[src/rtl/trainer_stim_sequencer_pkg.sv]
// rtl/trainer_stim_sequencer_pkg.sv - shared types and constants for the trainer stimulus sequencer
package trainer_pkg;

  localparam int GATE_W = 7;
  localparam int ROWS   = 4;

  typedef enum logic [2:0] {
    ST_IDLE,
    ST_SETTLE,
    ST_CAPTURE,
    ST_DWELL,
    ST_WAIT_STEP,
    ST_PRESENT
  } state_t;

  // Bit position of each gate output within gates_in / a table row.
  typedef enum int {
    GATE_XNOR  = 0,
    GATE_XOR   = 1,
    GATE_NOR   = 2,
    GATE_NAND  = 3,
    GATE_NOT_A = 4,
    GATE_OR    = 5,
    GATE_AND   = 6
  } gate_pos_e;

  function automatic int row_lsb(input logic [1:0] row);
    return int'(row) * GATE_W;
  endfunction

endpackage

[src/rtl/trainer_stim_sequencer_if.sv]
// rtl/trainer_stim_sequencer_if.sv - truth-table delivery handshake
interface trainer_stim_sequencer_if;
  import trainer_pkg::*;

  logic [ROWS*GATE_W-1:0] table_data;
  logic                   table_valid;
  logic                   table_ready;

  modport master (output table_data, output table_valid, input table_ready);
  modport slave  (input table_data, input table_valid, output table_ready);

endinterface

[src/rtl/trainer_stim_sequencer_btn_debounce.sv]
// rtl/trainer_stim_sequencer_btn_debounce.sv - button synchroniser, debouncer and rising-edge pulse
module btn_debounce #(
  parameter int DEBOUNCE_CYCLES = 16
) (
  input  logic clk,
  input  logic rst_n,
  input  logic ena,
  input  logic raw,
  output logic pulse
);

  localparam int CW = $clog2(DEBOUNCE_CYCLES);

  logic          sync1_q;
  logic          sync2_q;
  logic          stable_q;
  logic [CW-1:0] cnt_q;

  // The counter only runs while the synchronised level disagrees with the
  // accepted level; any return to agreement restarts it, so short glitches die.
  always_ff @(posedge clk or negedge rst_n) begin
    if (!rst_n) begin
      sync1_q  <= 1'b0;
      sync2_q  <= 1'b0;
      stable_q <= 1'b0;
      cnt_q    <= '0;
      pulse    <= 1'b0;
    end else if (ena) begin
      sync1_q <= raw;
      sync2_q <= sync1_q;
      pulse   <= 1'b0;
      if (sync2_q != stable_q) begin
        if (cnt_q == CW'(DEBOUNCE_CYCLES - 1)) begin
          stable_q <= sync2_q;
          cnt_q    <= '0;
          pulse    <= sync2_q;
        end else begin
          cnt_q <= cnt_q + CW'(1);
        end
      end else begin
        cnt_q <= '0;
      end
    end
  end

endmodule

[src/rtl/trainer_stim_sequencer.sv]
// rtl/trainer_stim_sequencer.sv - sweeps a/b through 00..11, captures gate outputs into a truth table
module trainer_stim_sequencer
  import trainer_pkg::*;
#(
  parameter int DEBOUNCE_CYCLES = 16,
  parameter int SETTLE_CYCLES   = 2,
  parameter int DWELL_CYCLES    = 1000
) (
  input  logic              clk,
  input  logic              rst_n,
  input  logic              ena,
  input  logic              btn_step,
  input  logic              mode_auto,
  input  logic              start,
  input  logic [GATE_W-1:0] gates_in,
  output logic              a,
  output logic              b,
  output logic [1:0]        row_idx,
  output logic              busy,
  trainer_stim_sequencer_if.master tbl
);

  localparam int CNT_MAX = (SETTLE_CYCLES > DWELL_CYCLES) ? SETTLE_CYCLES : DWELL_CYCLES;
  localparam int CNT_W   = $clog2(CNT_MAX + 1);

  state_t                 state_q, state_d;
  logic [CNT_W-1:0]       cnt_q;
  logic [1:0]             row_q;
  logic                   auto_q;
  logic [GATE_W-1:0]      sample_q;
  logic [ROWS*GATE_W-1:0] table_q;
  logic                   step;
  logic                   settle_done;
  logic                   dwell_done;

  btn_debounce #(.DEBOUNCE_CYCLES(DEBOUNCE_CYCLES)) u_btn (
    .clk   (clk),
    .rst_n (rst_n),
    .ena   (ena),
    .raw   (btn_step),
    .pulse (step)
  );

  assign settle_done = (cnt_q == CNT_W'(SETTLE_CYCLES - 1));
  assign dwell_done  = (cnt_q == CNT_W'(DWELL_CYCLES - 1));

  always_ff @(posedge clk or negedge rst_n) begin
    if (!rst_n)   state_q <= ST_IDLE;
    else if (ena) state_q <= state_d;
  end

  always_comb begin
    state_d = state_q;
    case (state_q)
      ST_IDLE:      if (start) state_d = ST_SETTLE;
      ST_SETTLE:    if (settle_done) state_d = ST_CAPTURE;
      ST_CAPTURE: begin
        if (row_q == 2'(ROWS - 1)) state_d = ST_PRESENT;
        else if (auto_q)           state_d = ST_DWELL;
        else                       state_d = ST_WAIT_STEP;
      end
      ST_DWELL:     if (dwell_done) state_d = ST_SETTLE;
      ST_WAIT_STEP: if (step) state_d = ST_SETTLE;
      ST_PRESENT:   if (tbl.table_ready) state_d = ST_IDLE;
      default:      state_d = ST_IDLE;
    endcase
  end

  always_comb begin
    busy            = (state_q != ST_IDLE);
    tbl.table_valid = (state_q == ST_PRESENT);
  end

  // Row advances on the edge that enters SETTLE, so a/b (taken straight from
  // row_q) are registered and change exactly on that edge.
  always_ff @(posedge clk or negedge rst_n) begin
    if (!rst_n) begin
      cnt_q    <= '0;
      row_q    <= 2'd0;
      auto_q   <= 1'b0;
      sample_q <= '0;
      table_q  <= '0;
    end else if (ena) begin
      case (state_q)
        ST_IDLE: if (start) begin
          auto_q  <= mode_auto;
          row_q   <= 2'd0;
          table_q <= '0;
          cnt_q   <= '0;
        end
        ST_SETTLE: begin
          if (settle_done) begin
            cnt_q    <= '0;
            sample_q <= gates_in;
          end else begin
            cnt_q <= cnt_q + CNT_W'(1);
          end
        end
        ST_CAPTURE: table_q[row_lsb(row_q) +: GATE_W] <= sample_q;
        ST_DWELL: begin
          if (dwell_done) begin
            cnt_q <= '0;
            row_q <= row_q + 2'd1;
          end else begin
            cnt_q <= cnt_q + CNT_W'(1);
          end
        end
        ST_WAIT_STEP: if (step) row_q <= row_q + 2'd1;
        ST_PRESENT:   if (tbl.table_ready) row_q <= 2'd0;
        default: ;
      endcase
    end
  end

  assign a              = row_q[1];
  assign b              = row_q[0];
  assign row_idx        = row_q;
  assign tbl.table_data = table_q;

endmodule

[src/flat_wrapper.sv]
// flat-port wrapper written by rule: the top's interface ports become plain ports
module trainer_stim_sequencer_flat import trainer_pkg::*;
#(
  parameter int DEBOUNCE_CYCLES = 16,
  parameter int SETTLE_CYCLES   = 2,
  parameter int DWELL_CYCLES    = 1000
)
  (clk, rst_n, ena, btn_step, mode_auto, start, gates_in, a, b, row_idx, busy, tbl_table_data, tbl_table_valid, tbl_table_ready);
  trainer_stim_sequencer_if tbl_i ();
  input  logic clk;
  input  logic rst_n;
  input  logic ena;
  input  logic btn_step;
  input  logic mode_auto;
  input  logic start;
  input  logic [GATE_W-1:0] gates_in;
  output logic a;
  output logic b;
  output logic [1:0] row_idx;
  output logic busy;
  output wire logic [$bits(tbl_i.table_data)-1:0] tbl_table_data;
  output wire logic [$bits(tbl_i.table_valid)-1:0] tbl_table_valid;
  input wire logic [$bits(tbl_i.table_ready)-1:0] tbl_table_ready;
  assign tbl_table_data = tbl_i.table_data;
  assign tbl_table_valid = tbl_i.table_valid;
  assign tbl_i.table_ready = tbl_table_ready;
  trainer_stim_sequencer #(.DEBOUNCE_CYCLES(DEBOUNCE_CYCLES), .SETTLE_CYCLES(SETTLE_CYCLES), .DWELL_CYCLES(DWELL_CYCLES)) u_core (.clk(clk), .rst_n(rst_n), .ena(ena), .btn_step(btn_step), .mode_auto(mode_auto), .start(start), .gates_in(gates_in), .a(a), .b(b), .row_idx(row_idx), .busy(busy), .tbl(tbl_i));
endmodule
[config.mk]
export PLATFORM = ihp-sg13g2
export DESIGN_NAME = trainer_stim_sequencer_flat
export DESIGN_NICKNAME = d
export VERILOG_FILES = /design/src/rtl/trainer_stim_sequencer_pkg.sv /design/src/rtl/trainer_stim_sequencer_if.sv /design/src/rtl/trainer_stim_sequencer_btn_debounce.sv /design/src/rtl/trainer_stim_sequencer.sv /design/src/flat_wrapper.sv
export SDC_FILE = /design/constraint.sdc
export NUM_CORES = 1
export LEC_CHECK = 0
export BUFFER_PORTS_ARGS = -buffer_cell sg13g2_buf_4
export CORE_ASPECT_RATIO = 0.5
export CORE_UTILIZATION = 35
export CTS_BUF_LIST = sg13g2_buf_4
export CTS_CLUSTER_DIAMETER = 150
export DETAILED_ROUTE_END_ITERATION = 7
export GPL_TIMING_DRIVEN = 1
export PLACE_DENSITY = 0.64
export SLEW_MARGIN = 40
export SYNTH_ARGS = -nofsm -noshare
export SYNTH_HDL_FRONTEND = slang
export SYNTH_SLANG_ARGS = --single-unit
[constraint.sdc]
create_clock -name clk -period 1.25 [get_ports clk]
set_input_delay 0.125 -clock clk [delete_from_list [all_inputs] [get_ports clk]]
set_output_delay 0.125 -clock clk [all_outputs]
set_load 0.005 [all_outputs]
==> summary.md, run 1 <==
| Metric | Value |
|---|---|
| Buffers added on ports | 47 |
| Row cnt | 22 |
| Vias in the first global route | 2373 |
| # IOs | 48 |
| Die width | 204.9 um |
| Worst Path Max Fanout | 8 |
| Failing checks | max-fanout violations |
| FMAX | about 0.84 GHz |
| Minimum clock period | 1.194 ns |
| # Taps | 0 |
| Worst-Margin Slew | 0.2674 ns |
| Crit path to | u_core.sample_q[3]$_DFFE_PN0P_ |
| DRT iter0 DRCs | 123 |
| Starting density of the core | 0.3584 |
| Total Neg Setup Slack | 0 ns |
| Yosys top cell area share | 0.5725 |
| CP Depth | 5 |
| Die Y | between 100 and 150 um |
| Final Non-Filler Cells | 369 |
| Crit path launch | u_core.cnt_q[5]$_DFFE_PN0P_ |
| Clock transition at path regs | roughly 0.040 ns |
| WP data arrival | 1.35 ns |
| Pin count of the biggest net entering global routing | 17 |
| Area growth from synthesis to layout | 21.81% |
| ANT nets after route | 0 |
| Worst-skew pair later-pin latency | approximately 0.28 ns |
| Status | finished, violations left |
| Top Family by Delay on Critical Path | simple AND/OR/NAND/NOR gates |
| Peak supply drop | ~11 mV |
| CP bufs+invs | 0 |
| Fillers | roughly 830 |
| Syn avg cell area | 17.78 sq um |
| Max Cap Viol | 0 |
| Synth Register Bits | 59 |
| Post-DP HPWL | between 7000 and 8000 um |
| Core Footprint | 14090 sq um |
| Area of the die | 24570 sq um |
| Final Skew | 0.008422 ns |
| Cell area power density | 846.6 nW/um^2 |
| Pleak | 0.5351 uW |
| WL final | 9670 um |
| Sequential share of the synthesized area | 0.5725 |
| Slew HR | 0.8934 |
| Share of cells above drive strength 1 | 0.2087 |
| Total number of vias | 2303 |
| Via/cell ratio | 6.241 |
| Synth top area cells | dfrbpq_1 (57%), a22oi_1 (6.4%), mux2_1 (4.3%) |
| Synthesized instance count | 284 |
| Worst EP required | between 1 and 1.5 ns |
| ANT cells | 0 |
| Wire length per cell | roughly 26 um |
| Residual DRC | 0 |
| CTS root buf | buf_4 |
| Crit start category | flop |
| DR pass1 iterations | 4 |
| CTS tree | done |
| CP endpoint kind | flop |
| Synthesis warning total | 1 |
| Fin util | 0.4365 |
| Final Max Tran Viols | 0 |
| CTS sink cnt | 59 |
| Crit share post-route | 0.9551 |
| Post-synth cell types | 30 |
| Setup repair after global routing missed its margin | true |
| Reg-to-reg startpoint | u_core.cnt_q[5]$_DFFE_PN0P_ |
| H-tree Lvls | 4 |
| Critical path cell sequence | nor4_1, nand2_1, or2_1, or3_2, mux2_1 |
| Total Routing Usage GR | 0.05473 |
| DP Cell Count | 346 |
| Initial antenna violation count | 0 |
| Global route overflow | 0 |
| Crit path max-delay cell type | or3_2 |
| Clock buffer depth | 2 |
| R2R Setup Slk | 0.06 ns |
| Worst r2r dst | u_core.sample_q[3]$_DFFE_PN0P_ |
| First-pass GRT wire length | 15240 um |
| Gpl congestion | 0.4576 |
| Worst min-delay path class | primary input to flop |
| Mapped cell area | 5049 sq um |
| Nets | 380 |
| CP peak stage delay | ~0.27 ns |
| # hold bufs at CTS | 0 |
| Synth area leader | dfrbpq_1 |
| Max-fanout violation count | 1 |
| Setup CP Type | flop to flop |
| Final hold vios | 0 |
| Final setup fails | 0 |
| R2R cell count | 5 |
| Inserted Clock Buffers | 17 |
| Syn Nets | 298 |
[cells in the final DEF, fill, tap and decap left out, types with 2 or more instances in the layout]
cell type / instances
buf_4: 64
dfrbpq_1: 59
inv_1: 41
a22oi_1: 30
buf_1: 20
o21ai_1: 19
nand2_1: 18
nor2_1: 15
nor3_1: 13
mux2_1: 12
nor2b_1: 8
a21oi_1: 8
nand3_1: 8
nand2b_1: 7
and3_1: 5
xnor2_1: 5
buf_2: 5
and2_1: 4
nand3b_1: 3
a221oi_1: 3
a21o_1: 3
nor3_2: 2
and4_1: 2
or2_1: 2
a21oi_2: 2
xor2_1: 2
nor4_1: 2
buf_8: 2
[synthesized netlist by cell type]
master,count
a21o_1,3
a21oi_1,9
a21oi_2,1
a221oi_1,3
a22oi_1,30
and2_1,4
and3_1,5
and4_1,2
buf_1,6
buf_2,4
buf_8,1
dfrbpq_1,59
inv_1,36
mux2_1,12
nand2_1,18
nand2b_1,7
nand3_1,8
nand3b_1,3
nand4_1,1
nor2_1,16
nor2b_1,8
nor3_1,13
nor3_2,2
nor4_1,2
o21ai_1,19
or2_1,2
or3_1,2
or4_1,1
xnor2_1,5
xor2_1,2
[per-layer routing]
layer   global-route usage  share of wire  vias up  routed length (um)
Metal1                   -              -     1201                   -
Metal4           0.0007551          0.023        0                 222
Metal2              0.1454           0.57     1064                5486
Metal5                   0              0        -                   0
Metal3             0.08134           0.41       38                3961
[worst register-to-register path: cells and delay by family, from the launching register on]
family / cells / stage delay [ns]
and+or+nand+nor: 4 / 0.70
DFF: 1 / 0.22
muxes: 1 / 0.16
[where the power goes]
part | internal (uW) | switching (uW)
clock | 505 | 462
sequential | 3070 | 280
combinational | 474 | 420
total | 4040 | 1160
[metrics by stage]
step	hold slack, ns	cell area, sq um	total power, uW	setup WS, ns
final	0.03712	6151	5207	0.05616
after global routing	0.007822	6151	5450	-0.002104
after CTS	0.02539	6115	5213	0.04593
after detailed placement	0.2919	5841	4254	0.04963
after global placement	0.2854	5841	4224	0.07678
after floorplan	0.2220	5049	3862	0.1875
[layout make-up]
class,instances,area [sq um],share of cell area
clock buffer,17,246.8,0.04012
clock inverter,5,27.22,0.004425
inverter,36,196.0,0.03186
multi-input combinational,178,1871,0.3041
sequential,59,2890,0.4699
timing repair buffer,74,919.9,0.1496
[cells by family after synthesis]
| logic type | synth area share |
|---|---|
| multiplexers | 0.04313 |
| buffers and inverters | 0.05930 |
| AND/OR/NAND/NOR | 0.1711 |
| XOR/XNOR | 0.02013 |
| flip-flops | 0.5725 |
| AO/OA/AOI/OAI | 0.1338 |
[registers in the layout, indices dropped and copies added, names as in the netlist, 2 cells and up]
| register | cells |
|---|---|
| u_core.row_idx | 2 |
| u_core.cnt_q | 10 |
| u_core.state_q | 3 |
| u_core.tbl.table_data | 28 |
| u_core.u_btn.cnt_q | 4 |
| u_core.sample_q | 7 |
[worst min-delay path by stage]
stage,end,cells after the start,from
6_report,u_core.u_btn.sync1_q$_DFFE_PN0P_,2,btn_step
5_1_grt,u_core.sample_q[0]$_DFFE_PN0P_,2,gates_in[0]
4_1_cts,u_core.sample_q[0]$_DFFE_PN0P_,2,gates_in[0]
3_5_place_dp,u_core.u_btn.cnt_q[3]$_DFFE_PN0P_,1,u_core.u_btn.cnt_q[3]$_DFFE_PN0P_
3_3_place_gp,u_core.u_btn.cnt_q[3]$_DFFE_PN0P_,1,u_core.u_btn.cnt_q[3]$_DFFE_PN0P_
2_1_floorplan,u_core.auto_q$_DFFE_PN0P_,0,rst_n
[timing repair]
| action | CTS | global route |
|---|---|---|
| gates resized for setup | 0 | 4 |
| setup buffers | 0 | 1 |
| endpoints found under the setup margin | 0 | 21 |
No activity file was read; power rests on OpenSTA's default activity.
==> run 2: changes to the inputs <==
ABC_AREA = 1   (was default)
ABC_CLOCK_PERIOD_IN_PS = 1250   (was default)
CELL_PAD_IN_SITES_DETAIL_PLACEMENT = 1   (was default)
CELL_PAD_IN_SITES_GLOBAL_PLACEMENT = 1   (was default)
PLACE_DENSITY = 0.75   (was 0.64)
==> run 2 against run 1 <==
Against the previous run:
- the flow still finishes with violations (max-fanout violations)
- critical path depth increased by 6
- via count increased by 13%
- sequential share of layout area decreased by 2.4 points
- largest power group unchanged
- critical path type unchanged
- power increased by 6.4%
- maximum frequency decreased by 0.12%
- final area increased by 5.5%
- non-clock buffer count increased by 24
- sequential power decreased by 6.3%
- largest cell class unchanged
- core utilization increased by 2.3 points
- cell count increased by 18%
==> summary.md, run 2 <==
| Metric | Value |
|---|---|
| Max Cap Viol | 0 (unchanged) |
| Buffers added on ports | 47 (unchanged) |
| # IOs | 48 (unchanged) |
| Uppermost layer routed | Metal5 |
| DR WL Metal4 | 316 um (+42%) |
| Sequential share of the synthesized area | 0.5689 (-0.003595) |
| Starting density of the core | 0.3595 (+0.001171) |
| Syn avg cell area | 15.73 sq um (-12%) |
| Worst Path Max Fanout | 5 (-3) |
| Pre-CTS WS | 0.01934 ns (-0.03029 ns) |
| Final setup fails | 0 (unchanged) |
| Pleak | 0.4715 uW (-12%) |
| Crit start category | flop |
| CTS sink cnt | 59 (unchanged) |
| DRT iter0 DRCs | 169 (+37%) |
| Synth Register Bits | 59 (unchanged) |
| Status | finished, violations left |
| WP data arrival | 1.34 ns (about the same) |
| Setup CP Type | flop to flop |
| Total Routing Usage GR | 0.06489 (+0.01016) |
| # Taps | 0 (unchanged) |
| Most common cell in the netlist | nand2_1 |
| Minimum clock period | 1.195 ns (+0.001464 ns) |
| Area growth from synthesis to layout | 27.68% |
| Slew HR | 0.9205 (+0.02711) |
| CP Depth | 11 (+6) |
| Simple logic cell fraction of the synthesized area | 0.2296 (+0.05857) |
| DR pass1 iterations | 4 (unchanged) |
| Yosys top cell area share | 0.5689 (-0.003595) |
| R2R Setup Slk | 0.05 ns (about the same) |
| Area of the die | 24690 sq um (+0.47%) |
| Inserted Clock Buffers | 17 (unchanged) |
| Nets | 448 (+18%) |
| CTS root buf | buf_4 |
| Vias in the first global route | 2698 (+14%) |
| Post-synth top cells | nand2_1 (82), dfrbpq_1 (59), o21ai_1 (59) |
| CTS tree | done |
| Die width | 205.4 um (+0.25%) |
| Synthesis warning total | 1 (unchanged) |
| Pin count of the biggest net entering global routing | 17 (unchanged) |
| Worst r2r dst | u_core.row_idx[0]$_DFFE_PN0P_ |
| Initial antenna violation count | 0 (unchanged) |
| Critical path cell sequence | buf_4, inv_4, nor2_2, nand2_1, inv_1, nand2_1, buf_1, nand3_1, buf_4, nand2_1, o21ai_1 |
| Final Skew | 0.005883 ns (-0.002539 ns) |
| Crit path max-delay cell type | dfrbpq_1 |
| Gpl congestion | 0.4478 (-2.1%) |
| Final hold vios | 0 (unchanged) |
| Max reg flops | 28 (unchanged) |
| Synthesized instance count | 323 (+14%) |
| Core Footprint | 14130 sq um (+0.28%) |
| Die Y | 120.2 um (+0.21%) |
| H-tree Lvls | 4 (unchanged) |
| WL final | 11580 um (+20%) |
| Global route overflow | 0 (unchanged) |
| Cell area power density | 853.9 nW/um^2 (+0.86%) |
| Synth top area cells | dfrbpq_1 (57%), nand2_1 (12%), o21ai_1 (11%) |
| Wl on Metal2 | 6668 um (+22%) |
| Max-fanout violation count | 1 (unchanged) |
| CP peak stage delay | 0.21 ns (-0.06 ns) |
| R2R cell count | 11 (+6) |
| Hold Crit Endpoint | u_core.u_btn.pulse$_DFFE_PN0P_ |
| Total Neg Setup Slack | 0 ns (unchanged) |
| FMAX | 0.8366 GHz (-0.12%) |
| Via/cell ratio | 5.970 (-4.3%) |
| Peak supply drop | 18.23 mV (+61%) |
| First-pass GRT wire length | 18050 um (+18%) |
| Post-DP HPWL | 8865 um (+19%) |
| Worst min-delay path class | primary input to flop |
| Final Max Tran Viols | 0 (unchanged) |
| Commonest non-fill, non-tap cells in the layout | nand2_1 (81), buf_4 (68), o21ai_1 (59), dfrbpq_1 (58), inv_1 (44) |
| Worst Slack Setup Final | 0.05469 ns (-0.001464 ns) |
| Most frequently used flop master after synthesis | dfrbpq_1 |
| Clock transition at path regs | 0.04 ns (about the same) |
| Post-synthesis mux area share | 0 (-0.04313) |
| Hold Startpoint | ena |
| Worst-skew pair later-pin latency | 0.28 ns (about the same) |
| Clock buffer depth | 2 (unchanged) |
| Top Family by Delay on Critical Path | buffers and inverters |
| Leading cell type in the layout, fill and taps excluded | nand2_1 |
| Routed wl Metal3 | 4585 um (+16%) |
| Synth area leader | dfrbpq_1 |
| Hold path depth | 2 (unchanged) |
| XOR/XNOR share of the synthesized area | 0.01429 (-0.005841) |
| Reg-to-reg startpoint | u_core.state_q[0]$_DFFE_PN0P_ |
| Failing checks | max-fanout violations |
| CP dominant cell by count | nand2_1 |
| Main combinational cell family by area after synthesis | simple AND/OR/NAND/NOR gates |
| Mapped cell area | 5080 sq um (+0.61%) |
| Residual DRC | 0 (unchanged) |
| Worst-Margin Slew | 0.1994 ns (-0.06798 ns) |
| Syn Nets | 337 (+13%) |
| CP endpoint kind | flop |
| ANT nets after route | 0 (unchanged) |
| CP bufs+invs | 5 (+5) |
| Wire length per cell | 26.50 um (+1.1%) |
| Row cnt | 22 (unchanged) |
| Fillers | 985 (+19%) |
| Share of cells above drive strength 1 | 0.2197 (+0.01101) |
| Crit share post-route | 0.9562 (+0.001171) |
| Worst EP required | 1.39 ns (-0.02 ns) |
| ANT cells | 0 (unchanged) |
| Compound-cell area share of the yosys netlist | 0.1196 (-0.01420) |
| Total number of vias | 2609 (+13%) |
| Post-synth cell types | 23 (-23%) |
==> run 2: changes by cell type after synthesis, moves of 4 or more <==
cell	before	now
nand2_1	18	82
o21ai_1	19	59
a22oi_1	30	2
nand3_1	8	24
mux2_1	12	0
nor3_1	13	5
nand2b_1	7	1
a21oi_1	9	4
and3_1	5	0
and2_1	4	0
buf_2	4	0
==> run 2: how the worst max path moves through the flow <==
| stage | from | end | slack (ns) |
|---|---|---|---|
| finish | u_core.state_q[0]$_DFFE_PN0P_ | u_core.row_idx[0]$_DFFE_PN0P_ | 0.05 |
| global route | u_core.state_q[0]$_DFFE_PN0P_ | u_core.row_idx[0]$_DFFE_PN0P_ | -0.07 |
| CTS | u_core.state_q[1]$_DFFE_PN0P_ | u_core.tbl.table_data[1]$_DFFE_PN0P_ | 0.01 |
| detailed placement | u_core.state_q[1]$_DFFE_PN0P_ | u_core.tbl.table_data[1]$_DFFE_PN0P_ | 0.02 |
| global placement | u_core.state_q[0]$_DFFE_PN0P_ | u_core.row_idx[0]$_DFFE_PN0P_ | 0.08 |
| floorplan | u_core.state_q[1]$_DFFE_PN0P_ | u_core.tbl.table_data[14]$_DFFE_PN0P_ | 0.17 |
==> run 2: cell type report <==
class	count	area, sq um	area share
clock buffer	17	246.8	0.03804
clock inverter	5	27.22	0.004196
inverter	43	259.5	0.04000
multi-input combinational	215	1862	0.2870
sequential	59	2892	0.4459
timing repair buffer	98	1199	0.1849
==> run 2: kinds of logic after synthesis <==
logic type,count (synthesis)
AOI/OAI and AO/OA,66
xor gates and xnor gates,5
buffers and inverters,49
DFF,59
and+or+nand+nor,144
==> run 2: per-layer routing <==
layer	track usage	vias up
Metal3	0.09268	49
Metal2	0.1781	1228
Metal1	-	1330
Metal5	0	-
Metal4	0	2
==> run 2: repair_timing <==
item / CTS / global route
pin swaps: 1 / 5
gates cloned: 0 / 0
endpoints found under the setup margin: 2 / 47
resized for setup: 1 / 11
setup buffers: 2 / 9
hold endpoints to repair: 1 / 3
hold buffers: 1 / 3
==> run 2: where the power goes <==
group | internal, uW | switching [uW]
clock network | 505 | 468
logic | 609 | 820
registers | 2990 | 150
==> run 2: through the flow <==
| step | cells | utilization | total power [uW] | hold slack, ns | cell area, sq um |
|---|---|---|---|---|---|
| after floorplan | 323 | - | 3866 | 0.2220 | 5080 |
| after global placement | 400 | 0.4210 | 4319 | 0.2852 | 5949 |
| after detailed placement | 400 | 0.4210 | 4382 | 0.2848 | 5949 |
| after CTS | 425 | 0.4439 | 5389 | 0.008977 | 6272 |
| after global routing | 437 | 0.4590 | 5833 | 0.004348 | 6486 |
| final | 437 | 0.4590 | 5539 | 0.02965 | 6486 |
==> run 3: changes to the inputs <==
HOLD_SLACK_MARGIN = 0.03   (was default)
PLACE_DENSITY = 0.64   (was 0.75)
SKIP_CTS_REPAIR_TIMING = 1   (was default)
==> run 3 against run 2 <==
Against the previous run:
- the flow still finishes with violations (max-fanout violations)
- worst hold slack better by 0.011 ns
- critical path depth shrank 4
- sequential share of layout area shrank 0.11 points
==> summary.md, run 3 (synthesized netlist as in run 2, its figures left out) <==
| Metric | Value |
|---|---|
| Status | finished, violations left |
| Failing checks | max-fanout violations |
| First-pass GRT wire length | 17370 um (-3.8%) |
| Max-fanout violation count | 1 (unchanged) |
| Worst-Margin Slew | 0.3842 ns (+0.1848 ns) |
| Worst min-delay path class | primary input to flop |
| Fillers | 996 (+1.1%) |
| Hold Startpoint | mode_auto |
| Die width | 205.4 um (unchanged) |
| Top Family by Delay on Critical Path | simple AND/OR/NAND/NOR gates |
| Gpl congestion | 0.4393 (-1.9%) |
| Total Neg Setup Slack | 0 ns (unchanged) |
| Setup CP Type | flop to flop |
| Residual DRC | 0 (unchanged) |
| # IOs | 48 (unchanged) |
| Max reg flops | 28 (unchanged) |
| Wl on Metal2 | 6147 um (-7.8%) |
| Critical path cell sequence | inv_1, nand3_1, nor2_2, buf_8, nand3_1, buf_1, o21ai_1 |
| NetSw | 1396 uW (-2.8%) |
| Die Y | 120.2 um (unchanged) |
| Nets | 451 (+0.67%) |
| Cell area power density | 833.6 nW/um^2 (-2.4%) |
| Final non-filler cell area | 6523 sq um (+0.56%) |
| Slew HR | 0.8468 (-0.07371) |
| H-tree Lvls | 4 (unchanged) |
| Crit path max-delay cell type | dfrbpq_2 |
| FMAX | 0.8576 GHz (+2.5%) |
| DR WL Metal4 | 63 um (-80%) |
| Final Non-Filler Cells | 440 (+0.69%) |
| Buffers added on ports | 47 (unchanged) |
| Power Total | 5437 uW (-1.8%) |
| Footprint of the multi-input gates | 1854 sq um (-0.39%) |
| Pleak | 0.4701 uW (-0.30%) |
| CTS tree | done |
| Clock power frac | 0.180 (+0.004) |
| Vias in the first global route | 2673 (-0.93%) |
| Final Max Tran Viols | 0 (unchanged) |
| Worst Path Max Fanout | 8 (+3) |
| Final Skew | 0.005937 ns (+0.00005454 ns) |
| Peak supply drop | 5.688 mV (-69%) |
| # Taps | 0 (unchanged) |
| Post-DP HPWL | 8481 um (-4.3%) |
| ANT cells | 0 (unchanged) |
| Share of cells above drive strength 1 | 0.2159 (-0.003771) |
| DP Cell Count | 401 (+0.25%) |
| WL final | 11110 um (-4.1%) |
| Crit share post-route | 0.9328 (-0.02343) |
| Worst-skew pair later-pin latency | 0.28 ns (about the same) |
| Switching part of the total | 0.2568 (-0.002678) |
| Hold path depth | 3 (+1) |
| Total Routing Usage GR | 0.06203 (-0.002862) |
| Leading cell type in the layout, fill and taps excluded | nand2_1 |
| Routed wl Metal3 | 4863 um (+6.1%) |
| Wire length per cell | 25.24 um (-4.8%) |
| Final setup fails | 0 (unchanged) |
| DR pass1 iterations | 4 (unchanged) |
| Total number of vias | 2526 (-3.2%) |
| Pin count of the biggest net entering global routing | 17 (unchanged) |
| DRT iter0 DRCs | 94 (-44%) |
| Pint | 4040 uW (-1.5%) |
| CTS root buf | buf_4 |
| Minimum clock period | 1.166 ns (-0.02928 ns) |
| CP bufs+invs | 3 (-2) |
| Max Cap Viol | 0 (unchanged) |
| Clock buffer depth | 2 (unchanged) |
| Crit path launch | u_core.state_q[2]$_DFFE_PN0P_ |
| CTS sink cnt | 59 (unchanged) |
| CP endpoint kind | flop |
| CP peak stage delay | 0.22 ns (about the same) |
| Core Footprint | 14130 sq um (unchanged) |
| CP dominant cell by count | nand3_1 |
| Area growth from synthesis to layout | 28.39% |
| Area of the die | 24690 sq um (unchanged) |
| WP data arrival | 1.31 ns (-0.03 ns) |
| Commonest non-fill, non-tap cells in the layout | nand2_1 (82), buf_4 (67), o21ai_1 (59), dfrbpq_1 (53), inv_1 (44) |
| Starting density of the core | 0.3595 (unchanged) |
| Final hold vios | 0 (unchanged) |
| Worst EP required | 1.40 ns (about the same) |
| Via/cell ratio | 5.741 (-3.8%) |
| Sequential share of power | 0.581 (+0.015) |
| Crit start category | flop |
| Global route overflow | 0 (unchanged) |
| R2R cell count | 7 (-4) |
| ANT nets after route | 0 (unchanged) |
| Placement-stage cell area | 5977 sq um (+0.46%) |
| Inserted Clock Buffers | 17 (unchanged) |
| Initial antenna violation count | 0 (unchanged) |
| CP Depth | 7 (-4) |
| Reg-to-reg startpoint | u_core.state_q[2]$_DFFE_PN0P_ |
| Register area | 2901 sq um (+0.31%) |
| Row cnt | 22 (unchanged) |
| Comb pwr share | 0.239 (-0.019) |
| Clock transition at path regs | 0.04 ns (about the same) |
## run 3: cell count changes in the layout (fill, tap and decap cells not counted), sizes merged
cell	before	now
dlygate4sd3	4	10
buf	111	108
## run 3: final cells by class
cell class,count,area share
inverters,43,0.03978
multi-input cells,215,0.2843
clock inverters,5,0.004172
flip-flops and latches,59,0.4448
clock buffers,17,0.03783
repair buffers,101,0.1892
## run 3: final timing paths
| kind | end | slack [ns] |
|---|---|---|
| setup / recovery | u_core.tbl.table_data[4]$_DFFE_PN0P_ | 0.08 |
| hold / removal | u_core.auto_q$_DFFE_PN0P_ | 0.04 |
| setup reg to reg | u_core.tbl.table_data[4]$_DFFE_PN0P_ | 0.08 |
| hold reg to reg | u_core.sample_q[1]$_DFFE_PN0P_ | 0.30 |
| max in group asynchronous | u_core.tbl.table_data[13]$_DFFE_PN0P_ | 0.39 |
| min in group asynchronous | u_core.tbl.table_data[3]$_DFFE_PN0P_ | 0.43 |
## run 3: worst register-to-register path, stage delays in order, from the launching register on
cell and delay (ns):
dfrbpq_2 0.22, inv_1 0.09, nand3_1 0.15, nor2_2 0.15
buf_8 0.11, nand3_1 0.06, buf_1 0.14, o21ai_1 0.11
## run 3: stage by stage
stage	worst slack (ns)	utilization	hold slack (ns)
2_1_floorplan	0.1666	-	0.2220
3_3_place_gp	0.07561	0.4230	0.2831
3_5_place_dp	-0.00009770	0.4230	0.2867
4_1_cts	-0.01272	0.4423	0.0006509
5_1_grt	-0.0008155	0.4616	0.03180
6_report	0.08397	0.4616	0.04044
## run 3: power groups by stage
stage	registers, uW	clock network [uW]	logic (uW)
5_1_grt	3190	1090	1460
4_1_cts	3170	1000	1210
3_5_place_dp	3200	0	1200
3_3_place_gp	3190	0	1170
2_1_floorplan	3150	0	714
6_report	3160	979	1300
## run 3: metal layers
| layer | track usage | vias up | part of all wire |
|---|---|---|---|
| Metal5 | 0 | - | 0.0029 |
| Metal2 | 0.1531 | 1175 | 0.55 |
| Metal4 | 0 | 3 | 0.0057 |
| Metal1 | - | 1327 | - |
| Metal3 | 0.1014 | 21 | 0.44 |
